$ cat src/rtl/axi_arb_pkg.sv
// Shared types for the AXI arbiters: FSM encoding and burst-length width.
package axi_arb_pkg;

  typedef enum logic [1:0] {ARB_IDLE, ARB_AW, ARB_W, ARB_B} arb_state_e;

  localparam int AXI_LEN_W = 8;

endpackage

$ cat src/rtl/axi_rr_picker.sv
// Combinational round-robin picker: one-hot grant of the first request at or after i_ptr, wrapping.
module axi_rr_picker #(
  parameter int N     = 2,
  parameter int PTR_W = (N > 1) ? $clog2(N) : 1
) (
  input  logic [N-1:0]     i_req,
  input  logic [PTR_W-1:0] i_ptr,
  output logic [N-1:0]     o_gnt
);

  logic w_found;

  // First pass covers [ptr, N-1]; the second pass wraps to [0, ptr-1].
  always_comb begin
    o_gnt   = '0;
    w_found = 1'b0;
    for (int i = 0; i < N; i++) begin
      if (!w_found && i_req[i] && (i >= int'(i_ptr))) begin
        o_gnt[i] = 1'b1;
        w_found  = 1'b1;
      end
    end
    for (int i = 0; i < N; i++) begin
      if (!w_found && i_req[i]) begin
        o_gnt[i] = 1'b1;
        w_found  = 1'b1;
      end
    end
  end

endmodule

$ cat src/rtl/axi_wr_arbiter.sv
// N-to-1 AXI write arbiter: round-robin, one burst in flight, grant held from AW through B.
module axi_wr_arbiter
  import axi_arb_pkg::*;
#(
  parameter int NUM_MASTERS = 2,
  parameter int ID_WIDTH    = 4,
  parameter int ADDR_WIDTH  = 32,
  parameter int DATA_WIDTH  = 32,
  parameter int STRB_WIDTH  = DATA_WIDTH / 8
) (
  input  logic                              sig_clock,
  input  logic                              sig_reset,
  input  logic [NUM_MASTERS-1:0]            m_awvalid,
  output logic [NUM_MASTERS-1:0]            m_awready,
  input  logic [NUM_MASTERS*ID_WIDTH-1:0]   m_awid,
  input  logic [NUM_MASTERS*ADDR_WIDTH-1:0] m_awaddr,
  input  logic [NUM_MASTERS*8-1:0]          m_awlen,
  input  logic [NUM_MASTERS*3-1:0]          m_awsize,
  input  logic [NUM_MASTERS*2-1:0]          m_awburst,
  input  logic [NUM_MASTERS-1:0]            m_wvalid,
  output logic [NUM_MASTERS-1:0]            m_wready,
  input  logic [NUM_MASTERS*DATA_WIDTH-1:0] m_wdata,
  input  logic [NUM_MASTERS*STRB_WIDTH-1:0] m_wstrb,
  input  logic [NUM_MASTERS-1:0]            m_wlast,
  output logic [NUM_MASTERS-1:0]            m_bvalid,
  input  logic [NUM_MASTERS-1:0]            m_bready,
  output logic [ID_WIDTH-1:0]               m_bid,
  output logic [1:0]                        m_bresp,
  output logic                              s_awvalid,
  input  logic                              s_awready,
  output logic [ID_WIDTH-1:0]               s_awid,
  output logic [ADDR_WIDTH-1:0]             s_awaddr,
  output logic [7:0]                        s_awlen,
  output logic [2:0]                        s_awsize,
  output logic [1:0]                        s_awburst,
  output logic                              s_wvalid,
  input  logic                              s_wready,
  output logic [DATA_WIDTH-1:0]             s_wdata,
  output logic [STRB_WIDTH-1:0]             s_wstrb,
  output logic                              s_wlast,
  input  logic                              s_bvalid,
  output logic                              s_bready,
  input  logic [ID_WIDTH-1:0]               s_bid,
  input  logic [1:0]                        s_bresp,
  output logic [NUM_MASTERS-1:0]            grant,
  output logic                              err_wlast
);

  localparam int N     = NUM_MASTERS;
  localparam int PTR_W = $clog2(N);

  arb_state_e           r_state;
  arb_state_e           w_state_nxt;
  logic [N-1:0]         r_grant;
  logic [N-1:0]         w_pick;
  logic [PTR_W-1:0]     r_rr_ptr;
  logic [PTR_W-1:0]     w_gidx;
  logic [AXI_LEN_W-1:0] r_beat_cnt;
  logic                 r_err_wlast;

  logic                  w_awvalid_g;
  logic [ID_WIDTH-1:0]   w_awid_g;
  logic [ADDR_WIDTH-1:0] w_awaddr_g;
  logic [7:0]            w_awlen_g;
  logic [2:0]            w_awsize_g;
  logic [1:0]            w_awburst_g;
  logic                  w_wvalid_g;
  logic [DATA_WIDTH-1:0] w_wdata_g;
  logic [STRB_WIDTH-1:0] w_wstrb_g;
  logic                  w_wlast_g;
  logic                  w_bready_g;
  logic                  w_aw_hs;
  logic                  w_w_hs;
  logic                  w_b_hs;

  axi_rr_picker #(.N(N), .PTR_W(PTR_W)) u_picker (
    .i_req (m_awvalid),
    .i_ptr (r_rr_ptr),
    .o_gnt (w_pick)
  );

  // Grant is one-hot or zero, so an AND-OR mux selects the owner's channels.
  always_comb begin
    w_awvalid_g = 1'b0;
    w_awid_g    = '0;
    w_awaddr_g  = '0;
    w_awlen_g   = '0;
    w_awsize_g  = '0;
    w_awburst_g = '0;
    w_wvalid_g  = 1'b0;
    w_wdata_g   = '0;
    w_wstrb_g   = '0;
    w_wlast_g   = 1'b0;
    w_bready_g  = 1'b0;
    w_gidx      = '0;
    for (int i = 0; i < N; i++) begin
      if (r_grant[i]) begin
        w_awvalid_g = m_awvalid[i];
        w_awid_g    = m_awid[i*ID_WIDTH +: ID_WIDTH];
        w_awaddr_g  = m_awaddr[i*ADDR_WIDTH +: ADDR_WIDTH];
        w_awlen_g   = m_awlen[i*8 +: 8];
        w_awsize_g  = m_awsize[i*3 +: 3];
        w_awburst_g = m_awburst[i*2 +: 2];
        w_wvalid_g  = m_wvalid[i];
        w_wdata_g   = m_wdata[i*DATA_WIDTH +: DATA_WIDTH];
        w_wstrb_g   = m_wstrb[i*STRB_WIDTH +: STRB_WIDTH];
        w_wlast_g   = m_wlast[i];
        w_bready_g  = m_bready[i];
        w_gidx      = PTR_W'(i);
      end
    end
  end

  assign w_aw_hs = (r_state == ARB_AW) && w_awvalid_g && s_awready;
  assign w_w_hs  = (r_state == ARB_W)  && w_wvalid_g  && s_wready;
  assign w_b_hs  = (r_state == ARB_B)  && s_bvalid    && w_bready_g;

  always_ff @(posedge sig_clock or negedge sig_reset) begin
    if (!sig_reset) r_state <= ARB_IDLE;
    else            r_state <= w_state_nxt;
  end

  always_comb begin
    w_state_nxt = r_state;
    case (r_state)
      ARB_IDLE: if (|m_awvalid) w_state_nxt = ARB_AW;
      ARB_AW:   if (w_aw_hs) w_state_nxt = ARB_W;
      ARB_W:    if (w_w_hs && (r_beat_cnt == '0)) w_state_nxt = ARB_B;
      ARB_B:    if (w_b_hs) w_state_nxt = ARB_IDLE;
      default:  w_state_nxt = ARB_IDLE;
    endcase
  end

  always_comb begin
    s_awvalid = (r_state == ARB_AW) && w_awvalid_g;
    m_awready = r_grant & {N{(r_state == ARB_AW) && s_awready}};
    s_awid    = w_awid_g;
    s_awaddr  = w_awaddr_g;
    s_awlen   = w_awlen_g;
    s_awsize  = w_awsize_g;
    s_awburst = w_awburst_g;
    s_wvalid  = (r_state == ARB_W) && w_wvalid_g;
    m_wready  = r_grant & {N{(r_state == ARB_W) && s_wready}};
    s_wdata   = w_wdata_g;
    s_wstrb   = w_wstrb_g;
    s_wlast   = w_wlast_g;
    m_bvalid  = r_grant & {N{(r_state == ARB_B) && s_bvalid}};
    s_bready  = (r_state == ARB_B) && w_bready_g;
    m_bid     = s_bid;
    m_bresp   = s_bresp;
    grant     = r_grant;
    err_wlast = r_err_wlast;
  end

  // beat_cnt holds beats remaining minus one; it stops at zero, so awlen=255 never wraps.
  always_ff @(posedge sig_clock or negedge sig_reset) begin
    if (!sig_reset) begin
      r_grant     <= '0;
      r_rr_ptr    <= '0;
      r_beat_cnt  <= '0;
      r_err_wlast <= 1'b0;
    end else begin
      r_err_wlast <= w_w_hs && (w_wlast_g != (r_beat_cnt == '0));
      if ((r_state == ARB_IDLE) && (|m_awvalid)) r_grant <= w_pick;
      if (w_aw_hs) r_beat_cnt <= w_awlen_g;
      else if (w_w_hs && (r_beat_cnt != '0)) r_beat_cnt <= r_beat_cnt - 1'b1;
      if (w_b_hs) begin
        r_grant  <= '0;
        r_rr_ptr <= (w_gidx == PTR_W'(N - 1)) ? '0 : w_gidx + 1'b1;
      end
    end
  end

endmodule

$ cat config.mk
export PLATFORM = ihp-sg13g2
export DESIGN_NAME = axi_wr_arbiter
export DESIGN_NICKNAME = d
export VERILOG_FILES = /design/src/rtl/axi_arb_pkg.sv /design/src/rtl/axi_rr_picker.sv /design/src/rtl/axi_wr_arbiter.sv
export SDC_FILE = /design/constraint.sdc
export NUM_CORES = 1
export LEC_CHECK = 0
export BUFFER_PORTS_ARGS = -buffer_cell sg13g2_buf_2
export CORE_MARGIN = 22
export CORE_UTILIZATION = 30
export DETAILED_ROUTE_END_ITERATION = 10
export PLACE_DENSITY = 0.73
export SYNTH_ARGS = -nofsm -noshare
export SYNTH_HDL_FRONTEND = slang
export SYNTH_SLANG_ARGS = --single-unit
$ cat constraint.sdc
create_clock -name sig_clock -period 2.05 [get_ports sig_clock]
set_clock_uncertainty 0.1 [all_clocks]
set_input_delay 0.41 -clock sig_clock [delete_from_list [all_inputs] [get_ports sig_clock]]
set_output_delay 0.41 -clock sig_clock [all_outputs]
set_load 0.02 [all_outputs]
$ cat ihp-sg13g2_excerpts/config.mk
# From ihp-sg13g2/config.mk (excerpt)
# The design's config.mk overrides what is set with ?=.
export DONT_USE_CELLS += \
sg13g2_lgcp_1 \
sg13g2_sighold \
sg13g2_slgcp_1 \
sg13g2_dfrbp_2
export IO_PLACER_V ?= Metal2
export IO_PLACER_H ?= Metal3
export CORE_MARGIN ?= 17.5
export PLACE_DENSITY ?= 0.65
export MIN_ROUTING_LAYER    ?= Metal2
export MAX_ROUTING_LAYER    ?= Metal5
$ cat ihp-sg13g2_excerpts/tech.lef
# From ihp-sg13g2/lef/sg13g2_tech.lef (excerpt)
LAYER Metal1
  TYPE ROUTING ;
  DIRECTION HORIZONTAL ;
  PITCH 0.42 ;
  WIDTH 0.16 ;
END Metal1
LAYER Metal2
  TYPE ROUTING ;
  DIRECTION VERTICAL ;
  PITCH 0.48 ;
  WIDTH 0.20 ;
END Metal2
LAYER Metal3
  TYPE ROUTING ;
  DIRECTION HORIZONTAL ;
  PITCH 0.42 ;
  WIDTH 0.20 ;
END Metal3
LAYER Metal4
  TYPE ROUTING ;
  DIRECTION VERTICAL ;
  PITCH 0.48 ;
  WIDTH 0.20 ;
END Metal4
LAYER Metal5
  TYPE ROUTING ;
  DIRECTION HORIZONTAL ;
  PITCH 0.42 ;
  WIDTH 0.20 ;
END Metal5
# From ihp-sg13g2/lef/sg13g2_stdcell.lef (excerpt)
SITE CoreSite
  CLASS CORE ;
  SIZE 0.48 BY 3.78 ;
END CoreSite
$ cat ihp-sg13g2_excerpts/setRC.tcl
# From ihp-sg13g2/setRC.tcl (excerpt)
# Resistance in kohm and capacitance in pF, per um of wire. Final timing uses extracted values instead.
set_layer_rc -layer Metal2 -resistance 2.53519E-03 -capacitance 1.69121E-04
set_layer_rc -layer Metal3 -resistance 1.54329E-03 -capacitance 1.82832E-04
set_layer_rc -layer Metal4 -resistance 6.31424E-04 -capacitance 1.66454E-04
set_layer_rc -layer Metal5 -resistance 6.84051E-04 -capacitance 8.57431E-05
set_wire_rc -signal -resistance 2.07259E-03 -capacitance 1.73072E-04
set_wire_rc -clock -resistance 2.48603E-03 -capacitance 1.44812E-04
$ cat ihp-sg13g2_excerpts/cells.lib
/* Parts of the Liberty data used for synthesis and timing (excerpt, values as in the source). It
   holds, for a selection of cell families, the type with the most total area after synthesis of the
   first run. It also covers part of the worst setup path after layout of the first run. Delay
   tables are given for some arcs of that path. Everything else is left out. */
/* ihp-sg13g2/lib/sg13g2_stdcell_typ_1p20V_25C.lib */
library (sg13g2_stdcell_typ_1p20V_25C) {
  delay_model : table_lookup;
  capacitive_load_unit (1,pf);
  leakage_power_unit : "1pW";
  time_unit : "1ns";
  voltage_unit : "1V";
  input_threshold_pct_fall : 50;
  input_threshold_pct_rise : 50;
  nom_temperature : 25;
  nom_voltage : 1.2;
  output_threshold_pct_fall : 50;
  output_threshold_pct_rise : 50;
  slew_lower_threshold_pct_fall : 20;
  slew_lower_threshold_pct_rise : 20;
  slew_upper_threshold_pct_fall : 80;
  slew_upper_threshold_pct_rise : 80;
  operating_conditions (sg13g2_stdcell_typ_1p20V_25C) {
    process : 1;
    temperature : 25;
    voltage : 1.2;
  }
  lu_table_template (TIMING_DELAY_7x7ds1) {
    variable_1 : input_net_transition;
    variable_2 : total_output_net_capacitance;
  }
  cell (sg13g2_a22oi_1) {
    area : 10.8486;
    cell_leakage_power : 138.865;
    pin (Y) {
      direction : "output";
      function : "!((A1*A2)+(B1*B2))";
    }
    pin (A1) {
      direction : "input";
      capacitance : 0.00310361;
    }
    pin (A2) {
      direction : "input";
      capacitance : 0.00309569;
    }
    pin (B1) {
      direction : "input";
      capacitance : 0.00303787;
    }
    pin (B2) {
      direction : "input";
      capacitance : 0.00301539;
    }
  }
  cell (sg13g2_buf_1) {
    area : 7.2576;
    cell_leakage_power : 110.317;
    pin (X) {
      direction : "output";
      function : "A";
    }
    pin (A) {
      direction : "input";
      capacitance : 0.00226339;
    }
  }
  cell (sg13g2_buf_2) {
    area : 9.072;
    pin (X) {
      direction : "output";
      function : "A";
      timing () {
        related_pin : "A";
        timing_sense : positive_unate;
        timing_type : combinational;
        cell_rise (TIMING_DELAY_7x7ds1) {
          index_1 ("0.0186, 0.0966, 0.174, 0.3294, 0.6408, 1.263, 2.5074");
          index_2 ("0.001, 0.0468, 0.078, 0.1296, 0.216, 0.36, 0.6");
          values ( \
            "0.0560683, 0.126202, 0.169967, 0.241918, 0.362315, 0.562233, 0.895548", \
            "0.0935084, 0.164723, 0.20844, 0.280341, 0.400506, 0.601202, 0.934418", \
            "0.117733, 0.190429, 0.234213, 0.306203, 0.42641, 0.626761, 0.960431", \
            "0.152792, 0.229717, 0.272788, 0.344359, 0.46425, 0.664215, 0.997503", \
            "0.200937, 0.287749, 0.330368, 0.401223, 0.520785, 0.719891, 1.05289", \
            "0.26609, 0.368462, 0.411913, 0.48229, 0.601108, 0.800279, 1.13212", \
            "0.354724, 0.48041, 0.528316, 0.600564, 0.719995, 0.917843, 1.24889" \
          );
        }
      }
    }
    pin (A) {
      direction : "input";
      capacitance : 0.00261926;
    }
  }
  cell (sg13g2_dfrbpq_1) {
    area : 48.9888;
    cell_leakage_power : 510.516;
    pin (Q) {
      direction : "output";
      function : "IQ";
      timing () {
        related_pin : "CLK";
        timing_sense : non_unate;
        timing_type : rising_edge;
        cell_rise (TIMING_DELAY_7x7ds1) {
          index_1 ("0.0186, 0.0966, 0.174, 0.3294, 0.6408, 1.263, 2.5074");
          index_2 ("0.001, 0.0234, 0.039, 0.0648, 0.108, 0.18, 0.3");
          values ( \
            "0.156312, 0.221556, 0.264872, 0.336742, 0.456284, 0.655461, 0.98727", \
            "0.193883, 0.259702, 0.303134, 0.374646, 0.494267, 0.693571, 1.02603", \
            "0.219552, 0.28525, 0.328671, 0.400172, 0.519756, 0.718981, 1.05283", \
            "0.258003, 0.323679, 0.367198, 0.438686, 0.558207, 0.75734, 1.0894", \
            "0.313349, 0.378983, 0.422406, 0.494019, 0.613563, 0.812697, 1.14462", \
            "0.389671, 0.455303, 0.498808, 0.570266, 0.689911, 0.889149, 1.22102", \
            "0.492522, 0.55849, 0.601935, 0.673454, 0.793027, 0.992345, 1.32417" \
          );
        }
      }
    }
    pin (CLK) {
      direction : "input";
      capacitance : 0.00276968;
    }
    pin (D) {
      direction : "input";
      capacitance : 0.00141962;
    }
    pin (RESET_B) {
      direction : "input";
      capacitance : 0.00508666;
    }
    ff (IQ,IQN) {
      clear : "RESET_B'";
      clocked_on : "CLK";
      next_state : "D";
    }
  }
  cell (sg13g2_inv_1) {
    area : 5.4432;
    cell_leakage_power : 63.0032;
    pin (Y) {
      direction : "output";
      function : "!(A)";
      timing () {
        related_pin : "A";
        timing_sense : negative_unate;
        timing_type : combinational;
        cell_rise (TIMING_DELAY_7x7ds1) {
          index_1 ("0.0186, 0.0966, 0.174, 0.3294, 0.6408, 1.263, 2.5074");
          index_2 ("0.001, 0.0234, 0.039, 0.0648, 0.108, 0.18, 0.3");
          values ( \
            "0.0205647, 0.0848969, 0.128137, 0.199515, 0.318905, 0.518173, 0.849492", \
            "0.0398334, 0.127379, 0.172342, 0.243951, 0.363448, 0.563548, 0.894211", \
            "0.0494593, 0.16103, 0.211237, 0.285953, 0.405855, 0.604919, 0.93662", \
            "0.06145, 0.213087, 0.276414, 0.363301, 0.491278, 0.693125, 1.02497", \
            "0.0755205, 0.288689, 0.374069, 0.487653, 0.64212, 0.86334, 1.20383", \
            "0.0904964, 0.386189, 0.508826, 0.663145, 0.869187, 1.1435, 1.52963", \
            "0.103076, 0.507299, 0.680755, 0.904929, 1.19043, 1.56201, 2.05537" \
          );
        }
      }
    }
    pin (A) {
      direction : "input";
      capacitance : 0.00286745;
    }
  }
  cell (sg13g2_nor2_1) {
    area : 7.2576;
    cell_leakage_power : 82.9235;
    pin (Y) {
      direction : "output";
      function : "!(A+B)";
    }
    pin (A) {
      direction : "input";
      capacitance : 0.00304068;
    }
    pin (B) {
      direction : "input";
      capacitance : 0.00291906;
    }
  }
}
# Cells and area after synthesis of the first run, for the excerpt's cell types
# cell_type n total_area_um2
set synth_cell_usage {}
lappend synth_cell_usage {a22oi_1 87 943.8}
lappend synth_cell_usage {dfrbpq_1 14 685.8}
lappend synth_cell_usage {inv_1 97 528.0}
lappend synth_cell_usage {buf_1 24 174.2}
lappend synth_cell_usage {nor2_1 14 101.6}
lappend synth_cell_usage {buf_2 6 54.4}
lappend synth_cell_usage {{types not in the excerpt (23)} 72 821.9}
lappend synth_cell_usage {total 314 3309.8}

# Slew, load and delay along the final worst setup path of the first run
# With extracted wires. A load is pins plus wire; the timer also models wire resistance, so a delay can differ from the table's value at that load.
dict set report layout_path_start {
  path_kind {reg2out}
  launch_clock_arrival_ns 0.1793
}
# cell_type arc edges input_wire_delay_ns input_transition_ns fanout output_load_pF arc_delay_ns t_out_ns
set layout_arcs {}
lappend layout_arcs {dfrbpq_1 CLK->Q rise->rise 0.0000 0.0559 6 0.0207 0.2317 0.4110}
lappend layout_arcs {buf_1 A->X rise->rise 0.0001 0.0911 6 0.0249 0.1508 0.5619}
lappend layout_arcs {buf_1 A->X rise->rise 0.0006 0.1079 6 0.0279 0.1646 0.7270}
lappend layout_arcs {buf_1 A->X rise->rise 0.0007 0.1200 7 0.0318 0.1790 0.9067}
lappend layout_arcs {buf_1 A->X rise->rise 0.0004 0.1357 8 0.0347 0.1916 1.0988}
lappend layout_arcs {a22oi_1 A1->Y rise->fall 0.0003 0.1473 1 0.0034 0.1016 1.2008}
lappend layout_arcs {inv_1 A->Y fall->rise 0.0000 0.0675 1 0.0055 0.0484 1.2492}
lappend layout_arcs {buf_2 A->X rise->rise 0.0001 0.0385 1 0.0256 0.1032 1.3524}
dict set report layout_path_end {
  arrival_ns 1.3529
  required_time_ns 1.5400
  setup_slack_ns 0.1871
}

==> results of run 1 <==
==> logic make-up (layout without fill, tap and decap cells) <==
family          after synthesis  count (layout)
buf+inv                     127             413
flops                        14              14
xor+xnor                      2               2
simple gates                 60              60
mux                           3               3
compound gates              108             108
==> cells in the mapped netlist (2+ instances only) <==
master	instances
and2_1	7
dfrbpq_1	14
or2_1	2
nand2_1	7
nor4_2	2
a21oi_1	5
nand3b_1	5
a221oi_1	7
mux2_1	3
o21ai_1	3
nor2_1	14
nor3_1	6
or3_1	5
buf_1	24
buf_2	6
nand2b_1	2
xnor2_1	2
a22oi_1	87
inv_1	97
a21o_1	5
nor2b_1	3
==> critical path: cells and delay by family, from the launching register on <==
family / cells / cell delay [ns]
AO/OA/AOI/OAI: 1 / 0.10
buffers and inverters: 6 / 0.83
flip-flops: 1 / 0.23
==> how the worst max path moves through the flow <==
stage	slack, ns	start	cells past startpoint	end
floorplan	0.62	grant[0]	6	s_awaddr[24]
global placement	0.43	grant[0]	7	s_awaddr[5]
detailed placement	0.41	grant[0]	7	s_awaddr[13]
CTS	0.20	grant[0]	7	s_awaddr[13]
global route	0.07	grant[1]	7	s_wdata[14]
finish	0.19	grant[1]	7	s_wdata[15]
==> state kept, by name (all words and copies together) (netlist names) <==
| name | count |
|---|---|
| err_wlast | 1 |
| grant | 2 |
| r_state | 2 |
| r_beat_cnt | 8 |
| r_rr_ptr | 1 |
==> layout make-up <==
| class | instances | area share [%] |
|---|---|---|
| Clock buffer | 3 | 0.736 |
| Inverter | 97 | 8.93 |
| Multi-Input combinational cell | 173 | 31.6 |
| Sequential cell | 14 | 11.6 |
| Timing Repair Buffer | 313 | 47.1 |
==> power by group through the flow <==
stage / Clock [mW] / Sequential (mW) / Combinational, mW
after global placement: 0 / 0.486 / 0.392
after floorplan: 0 / 0.477 / 0.195
final: 0.115 / 0.485 / 0.406
after CTS: 0.114 / 0.484 / 0.404
after detailed placement: 0 / 0.490 / 0.402
after global routing: 0.122 / 0.490 / 0.436
==> metal layers <==
layer   GRT usage, %  up-vias  wire length, um  share of wire [%]
Metal5             0        -                0                  0
Metal4        0.0422        0              550                3.0
Metal3          16.6      114             7930                 44
Metal2          26.7     1478             9690                 53
Metal1             -     1647                -                  -
==> metrics by stage <==
| stage | hold slack (ns) | instances | power, mW | worst slack, ns |
|---|---|---|---|---|
| 2_1_floorplan | 0.181 | 314 | 0.672 | 0.622 |
| 3_3_place_gp | 0.204 | 597 | 0.878 | 0.434 |
| 3_5_place_dp | 0.210 | 597 | 0.892 | 0.409 |
| 4_1_cts | 0.225 | 600 | 1.00 | 0.204 |
| 5_1_grt | 0.242 | 600 | 1.05 | 0.0689 |
| 6_report | 0.221 | 600 | 1.01 | 0.187 |
==> metrics.txt, run 1 <==
slew margin rel.=slightly above 80%; most frequent cell on the critical path=buf_1; final core area utilization=55.4%; RSZ-0062 raised after global routing=no; Die Wd=roughly 150 um; Clock Latency Late Sink=~0.18 ns; Total Routing Usage GR=10.5%; clock sink total=14; CTS tree=done; Setup Buffers After CTS=0; Distinct cells, synth=29; outcome=complete, no violations; vias in the first global route=3257; clock power share=between 10% and 20%; P_leak=approximately 330 nW; sequential power share=between 40% and 50%; Die Footprint=22200 um2; CTS root buf=buf_4; post-synthesis xor/xnor area fraction=less than 1%; fraction of layout cells with a size suffix above 1=between 40% and 50%; post-synthesis sequential area ratio=20.7%; post-synthesis register bit count=14; die height=~150 um; setup TNS=0 ns; via count=3239; Worst Hold Class=register to register; pwr dens=170 nW/um2; yosys warns=1; n_taps=0; reg-to-reg critical path endpoint=r_beat_cnt[3]; part of the power in combinational logic=between 40% and 50%; post-route cell area=5910 um2; Routed wire per std cell=between 30 and 40 um; Post-Place Cell Area=between 5000 and 6000 um2; area leader, netlist=a22oi_1; Cells after Synth=~310; CP Cell Sequence=buf_1 -> buf_1 -> buf_1 -> buf_1 -> a22oi_1 -> inv_1 -> buf_2; P_sw=around 0.30 mW; grt ovf=0; Synth area leaders=a22oi_1 (29%), dfrbpq_1 (21%), inv_1 (16%); GPL Wtd Cong=a little over 0.7; mux share of post-synthesis cell area=~1.6%; DP HPWL=between 15000 and 20000 um; peak supply drop=2.92 mV; commonest non-fill, non-tap cells in the layout=buf_2 (283), inv_1 (97), a22oi_1 (87); total inserted antenna cells=0; number of CTS-inserted buffers=3; commonest non-fill, non-tap cell in the layout=buf_2; clock buffer depth=2; simple-gate share of the synthesized area=17.8%; Reg2Reg Depth=5; initial drt markers=around 200; crit-path max FO=8; Final Setup Violations=0; Reg-to-Reg Start=grant[1]; P&R area growth vs syn=78.5%; Worst Hold End=r_beat_cnt[7]; final hold vios=0; Max Clk Rate=~540 MHz; critical path type=register to output port; Final period util=90.9%; area taken by multi-input logic gates=approximately 1900 um2; CTS H-tree lvls=1; Crit path largest cell delay=~0.23 ns; DRC=0; first-pass GRT wire length=25200 um; input/output buffers=280; antenna viol nets, final=0; final WL=roughly 18000 um; cts repair resizes=0; Required @ worst endpoint=1.54 ns; critical path endpoint category=output port; TritonRoute pass-1 iters=4; maxcap violations=0; layout filler cell count=roughly 670; Seq. cell area=686 um2; nets@finish=around 790; # hold bufs at CTS=0; Critical Path Slowest Stage Cell=dfrbpq_1; crit start category=register; P_int=between 0.7 and 0.8 mW; max-fanout violation count=0; Synth Cell Area=roughly 3300 um2; initial antenna violation count=0; standard-cell row count=27; via-per-instance ratio=approximately 5.4; hold_sp=r_beat_cnt[7]; largest family of logic cells by synthesized area=compound AO/OA/AOI/OAI gates; pin count of the biggest net entering global routing=9; Initial Util=31.0%; Slew Viols, Final=0; Post-Syn Nets=just over 500; Compound-Gate Fraction of Synth Area=a little over a third; Main synth FF type=dfrbpq_1; Hold Path Depth=2; reg2reg setup slack=0.48 ns; top-area cell type share of the netlist area=between 20% and 30%; minimum clock period=between 1.5 and 2 ns; actual slew at the worst max-slew pin=0.440 ns; I/O pin count=293; crit path DAT=~1.4 ns; Reg clk slew, reported paths=roughly 0.060 ns; Switching Fraction=between 30% and 40%; syn_area_per_cell=about 11 um2; CORE AREA=10700 um2
(Power assumes the default switching activity.)
==> run 2: changes to the inputs <==
--- a/config.mk
+++ b/config.mk
@@ -9,7 +9,8 @@
 export CORE_MARGIN = 22
 export CORE_UTILIZATION = 30
 export DETAILED_ROUTE_END_ITERATION = 10
-export PLACE_DENSITY = 0.73
+export PLACE_DENSITY = 0.75
 export SYNTH_ARGS = -nofsm -noshare
 export SYNTH_HDL_FRONTEND = slang
+export SYNTH_HIERARCHICAL = 1
 export SYNTH_SLANG_ARGS = --single-unit
==> run 2 against run 1 <==
Net effect:
- via count down 3.1%
- sequential cell count unchanged
- critical path type unchanged
- area after synthesis down 4.1%
- die area down 2.9%
- design area down 2.2%
- register-to-register slack worse by 0.02 ns
- routed wire length down 5.4%
- combinational power rose to 5.7 times the previous value
- synthesized cell count down 5.4%
==> metrics.txt, run 2 <==
outcome=complete, no violations; final WL=approximately 17000 um; die height=~150 um; Synth Cell Area=around 3200 um2; Hold Path Depth=2; pwr dens=between 500 and 600 nW/um2; max-fanout violation count=0; most frequent cell on the critical path=buf_1; first-pass GRT wire length=between 20000 and 25000 um; initial antenna violation count=0; minimum clock period=between 1.5 and 2 ns; Required @ worst endpoint=about 1.5 ns; Cells after Synth=297; grt ovf=0; # placed instances=between 500 and 600; vias in the first global route=2982; via count=roughly 3100; n_taps=0; CTS H-tree lvls=1; Initial Util=between 30 and 40%; via-per-instance ratio=approximately 5.4; P_sw=about 1.5 mW; RSZ-0062 raised after global routing=no; crit start category=register; antenna viol nets, final=0; DP HPWL=about 16000 um; P_int=1.52 mW; yosys warns=4; Final period util=a little over nine tenths; Routed wire per std cell=a little under 30 um; Crit path largest cell delay=0.22 ns; syn_area_per_cell=~11 um2; commonest non-fill, non-tap cells in the layout=buf_2 (281), inv_1 (89), a22oi_1 (87); most frequent cell after synthesis=inv_1; family with the most delay on the worst path=buffers and inverters; post-synthesis register bit count=14; Distinct cells, synth=26; maxcap violations=0; critical path type=register to output port; layout filler cell count=620; Synth area leaders=a22oi_1 (30%), dfrbpq_1 (22%), inv_1 (15%); peak supply drop=around 8.0 mV; actual slew at the worst max-slew pin=~0.26 ns; YS chip area=3180 um2; GPL Wtd Cong=roughly 0.66; Critical Path Slowest Stage Cell=buf_1; Main synth FF type=dfrbpq_1; Reg clk slew, reported paths=0.05 ns; crit path DAT=1.41 ns; DRC=0; fraction of layout cells with a size suffix above 1=around half; I/O pin count=a little under 300; TritonRoute pass-1 iters=5; Worst Hold Class=register to register; Die Wd=147 um; area leader, netlist=a22oi_1; slew margin rel.=about nine tenths; Largest register FFs=8; Post-Place Cell Area=around 5700 um2; reg2reg setup slack=0.46 ns; Non-Filler Instances=582; Max Clk Rate=between 500 and 600 MHz; CORE AREA=roughly 10000 um2; Largest Register=r_beat_cnt; input/output buffers=280; Reg2Reg Depth=6; clock power share=~3.5%; CTS tree=done; setup TNS=0 ns; clock sink total=14; Post-Syn Nets=between 400 and 500; CP Cell Sequence=buf_1 -> buf_1 -> buf_1 -> buf_1 -> a22oi_1 -> inv_1 -> buf_2; cts repair resizes=0; # hold bufs at CTS=0; nets@finish=around 770; commonest non-fill, non-tap cell in the layout=buf_2; number of CTS-inserted buffers=3; crit-path max FO=8; post-route cell area=between 5000 and 6000 um2; critical path endpoint category=output port; CTS root buf=buf_4; sequential power share=between 20% and 30%; post-synthesis sequential area ratio=between 20% and 30%; commonest cells in the netlist=inv_1 (89), a22oi_1 (87), buf_1 (26); total inserted antenna cells=0; Buf/Inv on CP=6; part of the power in combinational logic=76.2%; pin count of the biggest net entering global routing=9; top-area cell type share of the netlist area=a little under 30%; Die Footprint=approximately 22000 um2; standard-cell row count=27; Slew Viols, Final=0; WP depth=7; Min Hold Slack=0.249 ns; final hold vios=0; Switching Fraction=50.0%; P&R area growth vs syn=82.0%; clock buffer depth=2; Final Setup Violations=0; Setup Buffers After CTS=0; Total Routing Usage GR=10.2%; P_leak=~340 nW; Clock Latency Late Sink=0.17 ns; initial drt markers=between 200 and 250
[run 2: worst paths after layout]
check	from	end
worst max-delay path	grant[1]	s_wdata[19]
worst min-delay path	r_beat_cnt[6]	r_beat_cnt[6]
worst max register to register	grant[0]	r_beat_cnt[3]
worst min register to register	r_beat_cnt[6]	r_beat_cnt[6]
max in group asynchronous	sig_reset	grant[0]
min in group asynchronous	sig_reset	r_beat_cnt[0]
[run 2: power groups by stage]
| stage | logic, mW | registers [mW] | clock network (mW) |
|---|---|---|---|
| after global routing | 2.50 | 0.630 | 0.118 |
| final | 2.32 | 0.619 | 0.106 |
| after CTS | 2.32 | 0.618 | 0.109 |
| after detailed placement | 2.31 | 0.623 | 0 |
| after floorplan | 1.35 | 0.608 | 0 |
| after global placement | 2.28 | 0.615 | 0 |
[run 2: per-layer routing]
metal | wire length (um) | vias to the layer above | share of wire (%) | GRT usage, %
Metal3 | 7660 | 101 | 45 | 16.1
Metal2 | 8590 | 1458 | 50 | 25.6
Metal1 | - | 1581 | - | -
Metal5 | 0 | - | 0 | 0
Metal4 | 937 | 0 | 5.5 | 0.130
[run 2: area by class of cell]
class                      count  area, um2  share of cell area, %
timing repair buffer         311       2780                   48.1
inverter                      89        484                   8.38
sequential                    14        686                   11.9
clock buffer                   3       43.5                  0.753
multi-input combinational    165       1790                   30.9
[run 2: per-stage QoR]
step / total power, mW / utilization [%] / setup WS, ns
6_report: 3.05 / 55.2 / 0.127
3_5_place_dp: 2.94 / 54.8 / 0.352
3_3_place_gp: 2.90 / 54.8 / 0.392
4_1_cts: 3.05 / 55.2 / 0.150
2_1_floorplan: 1.96 / - / 0.556
5_1_grt: 3.24 / 55.2 / 0.0143
[run 2: logic make-up after synthesis]
logic type / share of synthesized area (%)
XOR/XNOR: 0.914
AND/OR/NAND/NOR: 14.6
AO/OA/AOI/OAI: 35.5
multiplexers: 5.14
flip-flops: 21.6
buffers and inverters: 22.2
[run 2: worst reg2reg max path, delay by kind of cell, from the launching register on]
kind / cells / stage delay (ns)
flops: 1 / 0.23
buf+inv: 2 / 0.40
mux: 1 / 0.19
simple gates: 2 / 0.43
compound gates: 1 / 0.12
==> run 3: changes to the inputs <==
--- a/config.mk
+++ b/config.mk
@@ -8,6 +8,7 @@
 export BUFFER_PORTS_ARGS = -buffer_cell sg13g2_buf_2
 export CORE_MARGIN = 22
 export CORE_UTILIZATION = 30
+export CTS_BUF_LIST = sg13g2_buf_8
 export DETAILED_ROUTE_END_ITERATION = 10
 export PLACE_DENSITY = 0.75
 export SYNTH_ARGS = -nofsm -noshare
==> run 3 against run 2 <==
Net effect:
- sequential share of layout area down 0.056 points
- critical endpoint unchanged
- highest routed layer unchanged
- worst setup slack better by 0.056 ns
- largest power group unchanged
- hold slack worse by 0.0049 ns
- largest cell class unchanged
==> metrics.txt, run 3 (synthesis gave the netlist of run 2 again) <==
outcome=complete, no violations; sequential power share=about 20%; peak supply drop=roughly 8.0 mV; P_int=between 1.5 and 2 mW; Reg-to-Reg Start=grant[0]; Largest Register=r_beat_cnt; Final Setup Violations=0; total inserted antenna cells=0; Clock Latency Late Sink=between 0.1 and 0.15 ns; Final period util=approximately 90%; CORE AREA=10500 um2; crit-path max FO=8; maxcap violations=0; nets@finish=approximately 770; first-pass GRT wire length=roughly 24000 um; critical path endpoint category=output port; Total Routing Usage GR=between 10 and 15%; input/output buffers=280; initial antenna violation count=0; Setup Buffers After CTS=0; number of CTS-inserted buffers=3; actual slew at the worst max-slew pin=~0.28 ns; crit path DAT=around 1.4 ns; n_taps=0; Worst Hold Class=register to register; antenna viol nets, final=0; Die Wd=147 um; commonest non-fill, non-tap cell in the layout=buf_2; hold_sp=r_beat_cnt[6]; I/O pin count=about 290; clock sink total=14; DRC=0; Switching Fraction=a little under 50%; RSZ-0062 raised after global routing=no; Required @ worst endpoint=~1.5 ns; final hold vios=0; Reg2Reg Depth=6; Routed wire per std cell=between 20 and 30 um; clock power share=5.5%; wl on Metal2=8510 um; pwr dens=~540 nW/um2; slew margin rel.=just under 90%; Design Power=just over 3 mW; Post-Place Cell Area=roughly 5700 um2; Initial Util=30.3%; P_sw=around 1.5 mW; CTS root buf=buf_8; standard-cell row count=27; Slew Viols, Final=0; Metal3 wire length=7640 um; grt ovf=0; Max Clk Rate=about 540 MHz; Worst Hold End=r_beat_cnt[6]; P_leak=between 300 and 400 nW; reg-to-reg critical path endpoint=r_beat_cnt[3]; max-fanout violation count=0; via-per-instance ratio=5.39; DR WL Metal4=~1100 um; minimum clock period=approximately 1.9 ns; initial drt markers=227; fraction of layout cells with a size suffix above 1=around half; pin count of the biggest net entering global routing=9; # hold bufs at CTS=0; vias in the first global route=about 3000; critical path type=register to output port; reg2reg setup slack=0.46 ns; Reg clk slew, reported paths=0.03 ns; final WL=between 15000 and 20000 um; Largest register FFs=8; clock buffer depth=2; setup TNS=0 ns; commonest non-fill, non-tap cells in the layout=buf_2 (281), inv_1 (89), a22oi_1 (87); Hold Path Depth=2; via count=between 3000 and 4000; crit start category=register; post-route cell area=a little under 6000 um2; CTS tree=done; CTS H-tree lvls=1; Die Footprint=21600 um2; P&R area growth vs syn=82.8%; part of the power in combinational logic=74.6%; cts repair resizes=0; TritonRoute pass-1 iters=4; GPL Wtd Cong=roughly 0.66; die height=approximately 150 um; DP HPWL=~16000 um
## run 3: metal layers
| metal | track usage [%] | share of wire (%) |
|---|---|---|
| Metal2 | 26.0 | 49 |
| Metal3 | 16.2 | 44 |
| Metal4 | 0.130 | 6.3 |
| Metal5 | 0 | 0 |
## run 3: final cells by class
type	count	area, um2
repair buffers	311	2780
multi-input cells	165	1790
flip-flops and latches	14	686
fillers	618	4670
clock buffers	3	70.8
inverters	89	484
## run 3: worst max-delay path: stages (launching register included)
cell and delay [ns]:
dfrbpq_1 0.21, buf_1 0.17, buf_1 0.17, buf_1 0.19, buf_1 0.21, a22oi_1 0.13
inv_1 0.05, buf_2 0.10
## run 3: stage by stage
stage | worst slack (ns) | std cells | hold slack, ns | util, %
6_report | 0.183 | 582 | 0.244 | 55.4
3_5_place_dp | 0.352 | 579 | 0.224 | 54.8
4_1_cts | 0.199 | 582 | 0.237 | 55.4
5_1_grt | 0.0640 | 582 | 0.254 | 55.4
2_1_floorplan | 0.556 | 297 | 0.197 | -
3_3_place_gp | 0.392 | 579 | 0.224 | 54.8
## run 3: worst max path at each step
stage	cells past startpoint	slack [ns]	to	startpoint
finish	7	0.18	s_wdata[19]	grant[1]
global route	7	0.06	s_wdata[19]	grant[1]
CTS	7	0.20	s_wdata[19]	grant[1]
detailed placement	7	0.35	s_wdata[19]	grant[1]
global placement	7	0.39	s_awaddr[30]	grant[0]
floorplan	6	0.56	s_awaddr[24]	grant[0]
## run 3: power groups by stage
stage	Sequential (mW)	Combinational (mW)	Clock, mW
global placement	0.615	2.28	0
detailed placement	0.623	2.31	0
finish	0.622	2.32	0.171
CTS	0.620	2.32	0.173
global route	0.632	2.50	0.184
floorplan	0.608	1.35	0
